**config.mk**
```make
export PLATFORM = ihp-sg13g2
export DESIGN_NAME = axis_video_pattern_gen_flat
export DESIGN_NICKNAME = d
export VERILOG_FILES = /design/src/rtl/axis_video_pattern_gen_if.sv /design/src/rtl/axis_video_pattern_gen.sv /design/src/flat_wrapper.sv
export SDC_FILE = /design/constraint.sdc
export NUM_CORES = 1
export LEC_CHECK = 0
export BUFFER_PORTS_ARGS = -buffer_cell sg13g2_buf_2
export CORE_ASPECT_RATIO = 1.1
export CORE_UTILIZATION = 55
export DETAILED_ROUTE_END_ITERATION = 10
export PLACE_DENSITY = 0.76
export SYNTH_ARGS = -nofsm -noshare
export SYNTH_HDL_FRONTEND = slang
export SYNTH_SLANG_ARGS = --single-unit
export TNS_END_PERCENT = 10
```
**constraint.sdc**
```tcl
create_clock -name clk -period 2.6 [get_ports clk]
set_clock_uncertainty 0.2 [all_clocks]
set_input_delay 0 -clock clk [delete_from_list [all_inputs] [get_ports clk]]
set_output_delay 0 -clock clk [all_outputs]
set_load 0.02 [all_outputs]
```
**src/rtl/axis_video_pattern_gen_if.sv**
```systemverilog
// AXI4-Stream video bus: 24-bit RGB pixel with start-of-frame (tuser) and end-of-line (tlast).
interface axis_video_pattern_gen_if;
    logic [23:0] tdata;
    logic        tvalid;
    logic        tready;
    logic        tuser;
    logic        tlast;

    modport master (output tdata, output tvalid, output tuser, output tlast, input tready);
    modport slave  (input tdata, input tvalid, input tuser, input tlast, output tready);
endinterface

```
**src/rtl/axis_video_pattern_gen.sv**
```systemverilog
// Synthetic AXI4-Stream video source: fixed-geometry frames with programmable line/frame
// idle gaps, four test patterns and full backpressure support.
module axis_video_pattern_gen #(
    parameter int H_ACTIVE = 1280,
    parameter int V_ACTIVE = 720,
    parameter int H_GAP    = 16,
    parameter int V_GAP    = 64
) (
    input  logic                            clk,
    input  logic                            rst,
    input  logic                            enable,
    input  logic [1:0]                      pattern_sel,
    axis_video_pattern_gen_if.master        m_axis_video,
    output logic                            frame_done,
    output logic [15:0]                     frame_num
);

    // Coordinates are at least 8 bits wide so the ramp/coordinate/checker bit selects always exist.
    localparam int XW    = ($clog2(H_ACTIVE) > 8) ? $clog2(H_ACTIVE) : 8;
    localparam int YW    = ($clog2(V_ACTIVE) > 8) ? $clog2(V_ACTIVE) : 8;
    localparam int BAR_W = H_ACTIVE / 8;
    localparam int BW    = (BAR_W > 2) ? $clog2(BAR_W) : 1;
    localparam int GMAX  = (H_GAP > V_GAP) ? H_GAP : V_GAP;
    localparam int GW    = (GMAX > 2) ? $clog2(GMAX) : 1;

    localparam logic [XW-1:0] X_LAST   = XW'(H_ACTIVE - 1);
    localparam logic [YW-1:0] Y_LAST   = YW'(V_ACTIVE - 1);
    localparam logic [BW-1:0] BAR_LAST = BW'(BAR_W - 1);
    localparam logic [GW-1:0] H_GAP_LD = GW'((H_GAP > 0) ? H_GAP - 1 : 0);
    localparam logic [GW-1:0] V_GAP_LD = GW'((V_GAP > 0) ? V_GAP - 1 : 0);

    typedef enum logic [1:0] {IDLE, ACTIVE, HGAP, VGAP} state_t;

    state_t          state_q;
    logic [XW-1:0]   x_q;
    logic [YW-1:0]   y_q;
    logic [2:0]      bar_q;
    logic [BW-1:0]   bar_cnt_q;
    logic [GW-1:0]   gap_q;
    logic [1:0]      sel_q;
    logic [23:0]     tdata_q;
    logic            tvalid_q;
    logic            tuser_q;
    logic            tlast_q;
    logic            frame_done_q;
    logic [15:0]     frame_num_q;

    logic [XW-1:0]   x_inc_d;
    logic [YW-1:0]   y_inc_d;
    logic [2:0]      bar_d;
    logic [BW-1:0]   bar_cnt_d;
    logic [15:0]     frame_num_d;
    logic            bar_wrap;

    function automatic logic [23:0] bar_colour(input logic [2:0] bar);
        case (bar)
            3'd0:    return 24'hFFFFFF;
            3'd1:    return 24'hFFFF00;
            3'd2:    return 24'h00FFFF;
            3'd3:    return 24'h00FF00;
            3'd4:    return 24'hFF00FF;
            3'd5:    return 24'hFF0000;
            3'd6:    return 24'h0000FF;
            default: return 24'h000000;
        endcase
    endfunction

    function automatic logic [23:0] pixel(input logic [1:0]    sel,
                                          input logic [XW-1:0] x,
                                          input logic [YW-1:0] y,
                                          input logic [15:0]   fnum,
                                          input logic [2:0]    bar);
        case (sel)
            2'd0:    return bar_colour(bar);
            2'd1:    return {3{x[7:0]}};
            2'd2:    return (x[5] ^ y[5]) ? 24'hFFFFFF : 24'h000000;
            default: return {fnum[7:0], y[7:0], x[7:0]};
        endcase
    endfunction

    // Bar index advances from a per-bar pixel counter, so no divider is needed.
    assign bar_wrap    = (bar_cnt_q == BAR_LAST);
    assign bar_cnt_d   = bar_wrap ? '0 : bar_cnt_q + 1'b1;
    assign bar_d       = bar_wrap ? bar_q + 3'd1 : bar_q;
    assign x_inc_d     = x_q + 1'b1;
    assign y_inc_d     = y_q + 1'b1;
    assign frame_num_d = frame_num_q + 16'd1;

    // NOTE: state registers use non-blocking assignments only, so every branch below reads
    // the pre-edge values of x_q/y_q/frame_num_q regardless of statement order.
    always_ff @(posedge clk) begin
        if (rst) begin
            state_q      <= IDLE;
            x_q          <= '0;
            y_q          <= '0;
            bar_q        <= '0;
            bar_cnt_q    <= '0;
            gap_q        <= '0;
            sel_q        <= '0;
            tdata_q      <= '0;
            tvalid_q     <= 1'b0;
            tuser_q      <= 1'b0;
            tlast_q      <= 1'b0;
            frame_done_q <= 1'b0;
            frame_num_q  <= '0;
        end else begin
            frame_done_q <= 1'b0;
            case (state_q)
                IDLE: begin
                    if (enable) begin
                        sel_q    <= pattern_sel;
                        tdata_q  <= pixel(pattern_sel, '0, '0, frame_num_q, 3'd0);
                        tvalid_q <= 1'b1;
                        tuser_q  <= 1'b1;
                        state_q  <= ACTIVE;
                    end
                end
                ACTIVE: begin
                    if (tvalid_q && m_axis_video.tready) begin
                        tuser_q <= 1'b0;
                        if (x_q != X_LAST) begin
                            x_q       <= x_inc_d;
                            bar_q     <= bar_d;
                            bar_cnt_q <= bar_cnt_d;
                            tdata_q   <= pixel(sel_q, x_inc_d, y_q, frame_num_q, bar_d);
                            tlast_q   <= (x_inc_d == X_LAST);
                        end else begin
                            x_q       <= '0;
                            bar_q     <= '0;
                            bar_cnt_q <= '0;
                            tlast_q   <= 1'b0;
                            if (y_q != Y_LAST) begin
                                y_q     <= y_inc_d;
                                tdata_q <= pixel(sel_q, '0, y_inc_d, frame_num_q, 3'd0);
                                if (H_GAP > 0) begin
                                    tvalid_q <= 1'b0;
                                    gap_q    <= H_GAP_LD;
                                    state_q  <= HGAP;
                                end
                            end else begin
                                y_q          <= '0;
                                frame_done_q <= 1'b1;
                                frame_num_q  <= frame_num_d;
                                if (V_GAP > 0) begin
                                    tvalid_q <= 1'b0;
                                    gap_q    <= V_GAP_LD;
                                    state_q  <= VGAP;
                                end else if (enable) begin
                                    // Back-to-back frame: its first pixel already sees the new count.
                                    sel_q   <= pattern_sel;
                                    tdata_q <= pixel(pattern_sel, '0, '0, frame_num_d, 3'd0);
                                    tuser_q <= 1'b1;
                                end else begin
                                    tvalid_q <= 1'b0;
                                    state_q  <= IDLE;
                                end
                            end
                        end
                    end
                end
                HGAP: begin
                    if (gap_q == '0) begin
                        tvalid_q <= 1'b1;
                        state_q  <= ACTIVE;
                    end else begin
                        gap_q <= gap_q - 1'b1;
                    end
                end
                default: begin
                    if (gap_q != '0) begin
                        gap_q <= gap_q - 1'b1;
                    end else if (enable) begin
                        sel_q    <= pattern_sel;
                        tdata_q  <= pixel(pattern_sel, '0, '0, frame_num_q, 3'd0);
                        tvalid_q <= 1'b1;
                        tuser_q  <= 1'b1;
                        state_q  <= ACTIVE;
                    end else begin
                        state_q <= IDLE;
                    end
                end
            endcase
        end
    end

    assign m_axis_video.tdata  = tdata_q;
    assign m_axis_video.tvalid = tvalid_q;
    assign m_axis_video.tuser  = tuser_q;
    assign m_axis_video.tlast  = tlast_q;
    assign frame_done          = frame_done_q;
    assign frame_num           = frame_num_q;

endmodule

```
**src/flat_wrapper.sv**
```systemverilog
// flat-port wrapper written by rule: the top's interface ports become plain ports
module axis_video_pattern_gen_flat 
#(
    parameter int H_ACTIVE = 1280,
    parameter int V_ACTIVE = 720,
    parameter int H_GAP    = 16,
    parameter int V_GAP    = 64
)
  (clk, rst, enable, pattern_sel, frame_done, frame_num, m_axis_video_tdata, m_axis_video_tvalid, m_axis_video_tuser, m_axis_video_tlast, m_axis_video_tready);
  axis_video_pattern_gen_if m_axis_video_i ();
  input  logic clk;
  input  logic rst;
  input  logic enable;
  input  logic [1:0] pattern_sel;
  output logic frame_done;
  output logic [15:0] frame_num;
  output wire logic [$bits(m_axis_video_i.tdata)-1:0] m_axis_video_tdata;
  output wire logic [$bits(m_axis_video_i.tvalid)-1:0] m_axis_video_tvalid;
  output wire logic [$bits(m_axis_video_i.tuser)-1:0] m_axis_video_tuser;
  output wire logic [$bits(m_axis_video_i.tlast)-1:0] m_axis_video_tlast;
  input wire logic [$bits(m_axis_video_i.tready)-1:0] m_axis_video_tready;
  assign m_axis_video_tdata = m_axis_video_i.tdata;
  assign m_axis_video_tvalid = m_axis_video_i.tvalid;
  assign m_axis_video_tuser = m_axis_video_i.tuser;
  assign m_axis_video_tlast = m_axis_video_i.tlast;
  assign m_axis_video_i.tready = m_axis_video_tready;
  axis_video_pattern_gen #(.H_ACTIVE(H_ACTIVE), .V_ACTIVE(V_ACTIVE), .H_GAP(H_GAP), .V_GAP(V_GAP)) u_core (.clk(clk), .rst(rst), .enable(enable), .pattern_sel(pattern_sel), .m_axis_video(m_axis_video_i), .frame_done(frame_done), .frame_num(frame_num));
endmodule
```
# Word-level counts from Yosys, hierarchy flattened
# Index checks and enable logic that the tools add are counted.
# classes
n_addsub,6
eq_ne,25
mux,47
n_bitwise,8
n_reduce_logical,20
# op_table
operator,count
case mux 24 bit (3 select lines),3
2-to-1 mux 24 bit,7
case mux 24 bit (7 select lines),1
case mux 24 bit (2 select lines),1
2-to-1 mux 6 bit,5
case mux 6 bit (3 select lines),1
"adder 16 x 1 -> 16 bit, second input constant",1
2-to-1 mux 8 bit,2
2-to-1 mux 2 bit,7
2-to-1 mux 1 bit,12
AND reduction 4 bit,3
"adder 11 x 1 -> 11 bit, second input constant",1
"equality test 11 bit, second input constant",1
2-to-1 mux 11 bit,1
"!= test 11 bit, second input constant",1
"adder 10 x 1 -> 10 bit, second input constant",1
2-to-1 mux 10 bit,1
"!= test 10 bit, second input constant",1
AND reduction 5 bit,2
"equality test 3 bit, second input constant",3
"adder 8 x 1 -> 8 bit, second input constant",1
"equality test 8 bit, second input constant",1
"!= test 2 bit, second input constant",4
inverter 1 bit,7
25 further kinds,38
# word_totals
reg_bits,86
out_inout_bits,44

# Longest topological paths before layout
# Gate-level depths: netlist (run 1).
# logic_depth
word_depth,8
mapped_depth,10

# Worst setup path before layout (run 1)
# Ideal clock, no wire load.
# synth_timing
path_type,register -> register
start,reg u_core.y_q[2]
end,reg u_core.frame_num_q[11] (netlist: u_core.frame_num[11])
setup_time_ns,0.118
arrival_ns,1.340
required_ns,2.282
path_slack_ns,0.942
path_stages_with_launch,8
path_cell_list,dfrbpq_1 buf_8 nand4_1 nor4_2 nand4_1 nor4_2 nand2_2 mux2_1
# synth_via
elab_chain_len,3
# synth_lines
element,line_no,text
from (decl),axis_video_pattern_gen.sv:36,logic [YW-1:0] y_q;
from (signal assigned),axis_video_pattern_gen.sv:133,y_q <= y_inc_d;
!= test 10 bit,axis_video_pattern_gen.sv:132,if (y_q != Y_LAST) begin
inverter 1 bit (no line),-,
AND reduction 4 bit (no line),-,
to (signal assigned),axis_video_pattern_gen.sv:143,frame_num_q <= frame_num_d;
to (decl),axis_video_pattern_gen.sv:46,logic [15:0] frame_num_q;
# Every way passes these cells.
# A chain may end at the register's enable or synchronous reset.

# Worst setup path in the final report (run 1)
# layout_timing
start,reg u_core.x_q[0]
end,reg u_core.frame_num_q[15] (netlist: u_core.frame_num[15])
# layout_via
elab_chain_len,3
# layout_lines
element,line_no,text
from (decl),axis_video_pattern_gen.sv:35,logic [XW-1:0] x_q;
from (signal assigned),axis_video_pattern_gen.sv:122,x_q <= x_inc_d;
!= test 11 bit,axis_video_pattern_gen.sv:121,if (x_q != X_LAST) begin
inverter 1 bit (no line),-,
AND reduction 4 bit (no line),-,
# Every way passes these cells.

==> flow_summary.ini, run 1 <==
[pwr]
p_leak_nw = 391
p_per_area_mw_per_mm2 = 268
ir_drop_v = 0.00329

[clocking]
clk_latency_ps = 340
clock_tree.root_cell = buf_4
cts_tree = done
cts_max_level = 4
cts.sinks = 86
cts_setup_buffers = 0
cts_made_buffers = 17
clkTransAtPathRegs_ps = 40
cts_buffer_depth = 2

[synthesis]
synth-seq-area-share_pct = 44.7
ys.flop_type = dfrbpq_1
avgSynthCellArea_um2 = 15.4
yosys_register_bits = 86
synth.top_cells.by_area = dfrbpq_1 45%, nor2_1 4.9%, xnor2_1 4.9%
synth.cell_area_mm2 = 0.00942
yosysWarnings = 1
synth_cells = 611
synth_top_area_share_pct = 44.7
synth_cell_types = 35
synth_area_leader_cell = dfrbpq_1

[routing]
wl_metal2_um = 9290
via_per_inst = 6.13
vias = 4656
dr.pass1.iters = 5
drc_errors = 0
wl_per_cell_um = 23.7
wl_metal3_um = 7630
drt_iter0_drc = 389
routed_wl_um = 18000
route.metal4.wl_um = 1010
antenna_left = 0

[global_routing]
grt_pass1_vias = 4577
grt_max_degree = 17
grt_pass1_wl_um = 29600
antenna_found_initial = 0
grt.overflow.total = 0
grtUsageTotal_pct = 9.26

[layout]
drive_gt1_share_pct = 10.4
regArea_mm2 = 0.00421
antennaDiodeCount = 0
num-nets-final = 757
syn_to_final_growth_pct = 14.3
n_fill_cell = 891
multi_input_comb_area_mm2 = 0.00447
final_cells = 759
postLayoutCoreUtil_pct = 65.5

[placement]
place.gp.congestion = 0.506
dpl.cell_count = 726
portBuffers = 49
dpl.hpwl_um = 14100

[worst_setup_path]
cp_max_fo = 6
cp-startpoint = u_core.x_q[0]$_SDFFE_PP0P_
crit_required_ps = 2610
crit_type = register to register
arrival_ps = 2180
r2r_slack_ps = 430
endpoint = u_core.frame_num[15]$_SDFFE_PP0P_
cp-start-kind = register
reg2reg_from = u_core.x_q[0]$_SDFFE_PP0P_
end_kind = register
reg2regPathDepth = 7
timing.rr.end = u_core.frame_num[15]$_SDFFE_PP0P_

[floorplanning]
rows = 35
die_area_mm2 = 0.0275
chipWidth_um = 160
ioPinCount = 50
n_tap_cell = 0
core-area_mm2 = 0.0164
start_util_pct = 57.3
die_y_um = 172

[timing]
period_share_pct = 83.6
slew_headroom_pct = 82.2
drv_fanout = 1
setup_viol = 0
hold_viol_final = 0
post-route-min-period_ps = 2170
rsz0062_at_grt = false
maxSlewViolCount = 0
fmax_mhz = 460
setup_tns_ps = 0
worst_pin_slew_ps = 447

[flow_run]
cap_violations = 0

[run_status]
violations = fanout limit
status = finished, violations left

[worst_hold_path]
hold_class = input port to register
## power breakdown
part           switching, mW  total [mW]  internal, mW
combinational          0.130       0.203        0.0735
sequential            0.0163        1.86          1.84
clock                  0.347       0.823         0.476
total                  0.493        2.88          2.39
## synth_stat cells, types with 7 or more instances
cell type,count
dfrbpq_1,86
nor2_1,64
nand2_1,47
inv_1,41
a21oi_1,33
buf_1,33
xnor2_1,32
a221oi_1,31
o21ai_1,30
nand2b_1,23
nor3_1,21
nand3_1,18
xor2_1,18
nand4_1,17
and2_1,15
buf_2,13
nor2b_1,11
nor4_1,10
a21o_1,7
mux2_1,7
or3_1,7
## layout make-up
cell class / instances / area share, %
Multi-Input combinational cell: 429 / 41.5
Sequential cell: 86 / 39.1
Timing Repair Buffer: 90 / 7.39
Tie cell: 86 / 5.79
Clock buffer: 17 / 3.64
Inverter: 41 / 2.07
Clock inverter: 10 / 0.505
## cell usage in the layout (no fill, tap or decap)
cell type,n
a21o_1,7
a21oi_1,33
a221oi_1,31
a22oi_1,5
and2_1,15
and3_1,3
and3_2,1
and4_1,5
buf_1,35
buf_2,49
buf_4,1
buf_8,16
dfrbpq_1,86
dlygate4sd3_1,6
inv_1,51
mux2_1,7
nand2_1,47
nand2_2,2
nand2b_1,23
nand3_1,18
nand3b_1,1
nand4_1,17
nor2_1,64
nor2_2,2
nor2b_1,11
nor3_1,21
nor3_2,3
nor4_1,10
nor4_2,5
o21ai_1,30
or2_1,6
or3_1,7
or4_1,5
tiehi,86
xnor2_1,32
xor2_1,18
## worst min-delay path by stage
| stage | start | to | cells past startpoint |
|---|---|---|---|
| 3_5_place_dp | rst | u_core.gap_q[3]$_SDFFE_PP0P_ | 2 |
| 5_1_grt | enable | u_core.m_axis_video.tvalid$_SDFFE_PP0P_ | 4 |
| 3_3_place_gp | rst | u_core.gap_q[3]$_SDFFE_PP0P_ | 2 |
| 2_1_floorplan | enable | u_core.m_axis_video.tvalid$_SDFFE_PP0P_ | 2 |
| 4_1_cts | enable | u_core.m_axis_video.tvalid$_SDFFE_PP0P_ | 4 |
| 6_report | enable | u_core.m_axis_video.tvalid$_SDFFE_PP0P_ | 4 |
## per-layer routing
metal   GRT usage [%]  vias to the layer above  part of all wire [%]
Metal1              -                     2360                     -
Metal2           24.8                     2125                    52
Metal3           13.7                      168                    42
Metal4          0.102                        3                   5.6
Metal5              0                        -                  0.17
## through the flow
stage | power, mW | setup slack, ps | instance area [um2] | hold WS (ps)
floorplan | 2.01 | 942 | 10000 | -56.0
global placement | 2.06 | 527 | 10200 | -27.9
detailed placement | 2.07 | 490 | 10200 | -23.7
CTS | 2.90 | 470 | 10800 | 75.8
global route | 2.98 | 225 | 10800 | 89.8
finish | 2.88 | 427 | 10800 | 85.9
## critical path: stages (launching register included)
cell      delay, ps
dfrbpq_1        230
buf_1           160
nand2_1         190
nor4_1          420
nand4_1         400
nor4_2          240
nand3_1         130
a21oi_1          80
## state kept, by name, indices dropped and copies added (netlist names)
signal                      flops
u_core.state_q                  2
u_core.m_axis_video.tvalid      1
u_core.m_axis_video.tlast       1
u_core.gap_q                    6
u_core.x_q                     11
u_core.m_axis_video.tdata      24
u_core.bar_q                    3
u_core.sel_q                    2
u_core.y_q                     10
u_core.m_axis_video.tuser       1
u_core.frame_num               16
u_core.frame_done               1
u_core.bar_cnt_q                8
## logic make-up (layout without fill, tap and decap cells)
group | count (synthesis) | in the layout | synth area share, %
AOI/OAI and AO/OA | 106 | 106 | 12.4
xor gates and xnor gates | 50 | 50 | 7.70
buffers and inverters | 95 | 158 | 7.78
DFF | 86 | 86 | 44.7
muxes | 7 | 7 | 1.35
other | 1 | 86 | 0.0770
and+or+nand+nor | 266 | 266 | 26.0
## what timing repair did
item | CTS | global route
hold buffers | 6 | 0
hold endpoints to repair | 41 | 0
resized for setup | 0 | 0
(Power assumes the default switching activity.)
==> run 2: changes to the inputs <==
CORE_UTILIZATION = 54   (was 55)
PLACE_DENSITY = 0.78   (was 0.76)
clock period = 1.9 ns   (was 2.6 ns; I/O delays follow)
==> run 2 against run 1 <==
Compared with the run above: the flow still finishes with violations (fanout limit); critical path depth unchanged; register-to-register slack got worse by 330 ps; sequential cell count unchanged; critical path type unchanged; die area increased by 1.5%; highest routed layer is now Metal4; critical endpoint is now u_core.m_axis_video.tdata[20]$_SDFFE_PP0P_; sequential power increased by 37%; utilization decreased by 0.75 points; final area increased by 2.5%; clock power increased by 40%.
==> flow_summary.ini, run 2 (synthesis gave the netlist of run 1 again) <==
[worst_setup_path]
cp-start-kind = register
max_stage_delay_ps = 290
crit_required_ps = 1900
slowest_stage = or4_1
cp_max_fo = 6
crit_type = register to register
cp_cell_sequence = nand4_1 -> buf_2 -> nor4_2 -> mux2_1 -> or4_1 -> o21ai_1 -> a221oi_1
end_kind = register
arrival_ps = 1810

[routing]
antenna_left = 0
drt_iter0_drc = 359
dr.pass1.iters = 4
vias = 4728
routed_wl_um = 18600
drc_errors = 0
wl_per_cell_um = 23.6
via_per_inst = 6.01

[timing]
holdWs_ps = 28.9
fin_ws_ps = 94.1
maxSlewViolCount = 0
drv_fanout = 1
setup_viol = 0
rsz0062_at_grt = true
hold_viol_final = 0
period_share_pct = 95.0
worst_pin_slew_ps = 347
fmax_mhz = 554
post-route-min-period_ps = 1810
slew_headroom_pct = 86.2

[placement]
place.gp.congestion = 0.490
dp_slack_ps = 73.4
dpl.hpwl_um = 14500
portBuffers = 49

[run_status]
violations = fanout limit
status = finished, violations left

[global_routing]
antenna_found_initial = 0
grtUsageTotal_pct = 9.19
grt_pass1_wl_um = 30200
grt_pass1_vias = 4710
grt.overflow.total = 0
grt_max_degree = 17

[clocking]
clk_latency_ps = 330
clock_tree.root_cell = buf_4
clkTransAtPathRegs_ps = 40
cts.sinks = 86
cts_buffer_depth = 2
cts_max_level = 4
cts_tree = done
cts_made_buffers = 17

[floorplanning]
chipWidth_um = 161
n_tap_cell = 0
core-area_mm2 = 0.0170
ioPinCount = 50
die_area_mm2 = 0.0279
rows = 36
die_y_um = 174
start_util_pct = 55.3

[layout]
antennaDiodeCount = 0
syn_to_final_growth_pct = 17.1
layout_commonest_cell = tiehi
drive_gt1_share_pct = 12.2
largest_register_ffs = 24
num-nets-final = 785
final_cell_mix = 86 x tiehi, 85 x dfrbpq_1, 63 x nor2_1, 57 x buf_2, 56 x buf_1

[worst_hold_path]
hold_class = input port to register

[pwr]
p_leak_nw = 418
p_per_area_mw_per_mm2 = 360
power.total_mw = 3.98
ir_drop_v = 0.00819

[flow_run]
cap_violations = 0
[run 2: cell types whose count changed in the layout (fill, tap and decap cells not counted), sizes merged]
| cell | change |
|---|---|
| buf | +29 |
| dlygate4sd3 | -1 |
[run 2: report_power, final]
| part | total (mW) | internal, mW | switching [mW] |
|---|---|---|---|
| Sequential | 2.54 | 2.52 | 0.0230 |
| Clock | 1.15 | 0.650 | 0.499 |
| Combinational | 0.285 | 0.105 | 0.180 |
| Total | 3.98 | 3.27 | 0.702 |
[run 2: routing by layer]
layer / share of wire, % / GRT usage (%) / wire (um)
Metal5: 0 / 0 / 0
Metal4: 5.1 / 0.192 / 947
Metal3: 42 / 13.5 / 7790
Metal2: 53 / 24.3 / 9870
[run 2: path summary, 6_finish.rpt]
check / slack [ps] / start / cells after the start / to
max: 90 / u_core.bar_cnt_q[0]$_SDFFE_PP0P_ / 7 / u_core.m_axis_video.tdata[20]$_SDFFE_PP0P_
min: 30 / rst / 3 / u_core.bar_cnt_q[0]$_SDFFE_PP0P_
max reg2reg: 90 / u_core.bar_cnt_q[0]$_SDFFE_PP0P_ / 7 / u_core.m_axis_video.tdata[20]$_SDFFE_PP0P_
min reg2reg: 100 / u_core.m_axis_video.tdata[5]$_SDFFE_PP0P_ / 2 / u_core.m_axis_video.tdata[5]$_SDFFE_PP0P_
[run 2: area by class of cell]
type / count / area (um2)
Clock inverter: 10 / 54.4
Tie cell: 86 / 624
Timing Repair Buffer: 118 / 1010
Sequential cell: 86 / 4210
Inverter: 41 / 223
Multi-Input combinational cell: 429 / 4520
Fill cell: 895 / 6010
Clock buffer: 17 / 392
[run 2: worst max-delay path, delay by kind of cell (launching register included)]
kind | cells | cell delay, ps
buf+inv | 1 | 110
flops | 1 | 240
mux | 1 | 250
compound gates | 2 | 270
simple gates | 3 | 600
[run 2: through the flow]
step | TNS, ps | instance area [um2] | instances | utilization [%]
detailed placement | 0 | 10400 | 754 | 61.2
floorplan | 0 | 10000 | 696 | -
global placement | 0 | 10400 | 754 | 61.2
CTS | 0 | 11000 | 786 | 64.3
finish | 0 | 11000 | 787 | 64.7
global route | -91.9 | 11000 | 787 | 64.7
[run 2: timing repair]
item / CTS / global route
endpoints found under the setup margin: 0 / 35
setup buffers: 0 / 1
hold endpoints to repair: 32 / 0
hold buffers: 5 / 0
gates resized for setup: 0 / 11
==> run 3: changes to the inputs <==
==> constraint.sdc (replaced) <==
create_clock -name clk -period 1.9 [get_ports clk]
set_clock_uncertainty 0.2 [all_clocks]
set_input_delay 0.19 -clock clk [delete_from_list [all_inputs] [get_ports clk]]
set_output_delay 0.19 -clock clk [all_outputs]
set_load 0.02 [all_outputs]
==> run 3 against run 2 <==
Compared with the run above: the flow still finishes with violations (fanout limit); non-clock buffer count increased by 1; clock-buffer cell count did not move; routed wire length down 2.7%; worst setup slack lost 10 ps; die area did not move; sequential share of layout area shrank 0.073 points; sequential power barely moved; critical path type is now input port to register.
==> flow_summary.ini, run 3 (synthesis gave the netlist of run 1 again) <==
[layout]
largest_register_ffs = 24
antennaDiodeCount = 0
final_cells = 788
syn_to_final_growth_pct = 17.3
postLayoutCoreUtil_pct = 64.8
finalInstanceArea_mm2 = 0.0111
drive_gt1_share_pct = 12.1
num-nets-final = 786
final_cell_mix = 86 x dfrbpq_1, 86 x tiehi, 64 x nor2_1, 57 x buf_2, 57 x buf_1

[floorplanning]
chipWidth_um = 161
n_tap_cell = 0
die_area_mm2 = 0.0279
ioPinCount = 50
die_y_um = 174
core-area_mm2 = 0.0170
start_util_pct = 55.3
rows = 36

[timing]
worst_pin_slew_ps = 341
fin_ws_ps = 83.6
drv_fanout = 1
setup_viol = 0
fmax_mhz = 551
rsz0062_at_grt = true
maxSlewViolCount = 0
slew_headroom_pct = 86.4
post-route-min-period_ps = 1820
setup_tns_ps = 0
hold_viol_final = 0
period_share_pct = 95.6

[pwr]
p_seq_share_pct = 64.2
ir_drop_v = 0.00720
comb_power_share_pct = 7.2
switching_share_pct = 17.3
internal_power_mw = 3.27
clockPowerShare_pct = 28.6
p_per_area_mw_per_mm2 = 358
p_leak_nw = 421
power_switching_uw = 685

[placement]
dp_slack_ps = 75.9
dpl.hpwl_um = 14300
dpl.cell_count = 755
place.gp.congestion = 0.480
dpl_cell_area_mm2 = 0.0105
portBuffers = 49

[clocking]
cts_max_level = 4
cts.sinks = 86
cts_made_buffers = 17
clock_tree.root_cell = buf_4
clk_latency_ps = 340
cts_buffer_depth = 2
clkTransAtPathRegs_ps = 30
cts_tree = done

[routing]
via_per_inst = 5.99
drc_errors = 0
vias = 4719
wl_per_cell_um = 23.0
dr.pass1.iters = 4
routed_wl_um = 18100
antenna_left = 0
drt_iter0_drc = 316

[global_routing]
grtUsageTotal_pct = 8.93
grt_pass1_vias = 4611
antenna_found_initial = 0
grt_pass1_wl_um = 29400
grt.overflow.total = 0
grt_max_degree = 17

[flow_run]
cap_violations = 0

[worst_setup_path]
crit_type = input port to register
cp-start-kind = input port
arrival_ps = 1810
end_kind = register
crit_required_ps = 1890
cp_max_fo = 6

[run_status]
status = finished, violations left
violations = fanout limit

[worst_hold_path]
hold_class = register to register
-- run 3: worst max-delay path, stage by stage --
cell and delay [ps]:
dlygate4sd3_1 360, buf_2 70, nand2_1 70, buf_1 120
nor2_1 90, nor3_1 280, buf_1 180, or4_1 180
o21ai_1 120, a221oi_1 150
-- run 3: layer usage --
metal	wire, um	up-vias	share of wire (%)	global-route usage [%]
Metal5	0	-	0	0
Metal2	9920	2146	55	23.7
Metal3	7530	158	42	13.2
Metal4	652	0	3.6	0
Metal1	-	2415	-	-
-- run 3: area by class of cell --
class	count	area [um2]
clock buffer	17	392
clock inverter	10	54.4
fill	874	5990
inverter	41	223
multi-input combinational	429	4530
sequential	86	4210
tie	86	624
timing repair buffer	119	1010
-- run 3: timing repair --
action | in CTS | in global routing
hold buffers | 5 | 0
gates resized for setup | 0 | 8
endpoints found under the setup margin | 0 | 25
endpoints found under the hold margin | 8 | 0
setup buffers | 0 | 1
-- run 3: worst paths after layout --
kind,from,slack [ps],to,cells past startpoint
setup reg to reg,u_core.state_q[0]$_SDFFE_PP0P_,120,u_core.y_q[1]$_SDFFE_PP0P_,8
hold reg to reg,u_core.m_axis_video.tdata[6]$_SDFFE_PP0P_,100,u_core.m_axis_video.tdata[6]$_SDFFE_PP0P_,2
setup / recovery,m_axis_video_tready,80,u_core.m_axis_video.tdata[19]$_SDFFE_PP0P_,10
hold / removal,u_core.m_axis_video.tdata[6]$_SDFFE_PP0P_,100,u_core.m_axis_video.tdata[6]$_SDFFE_PP0P_,2
-- run 3: power by group through the flow --
stage | logic, mW | clock network [mW] | registers (mW)
floorplan | 0.160 | 0 | 2.59
global placement | 0.269 | 0 | 2.56
global route | 0.316 | 1.23 | 2.54
CTS | 0.278 | 1.16 | 2.54
detailed placement | 0.271 | 0 | 2.57
finish | 0.285 | 1.13 | 2.54
-- run 3: metrics by stage --
step | hold WS (ps) | power [mW]
6_report | 104 | 3.96
5_1_grt | 126 | 4.09
4_1_cts | 106 | 3.98
3_5_place_dp | 95.0 | 2.84
3_3_place_gp | 92.1 | 2.83
2_1_floorplan | 81.5 | 2.75
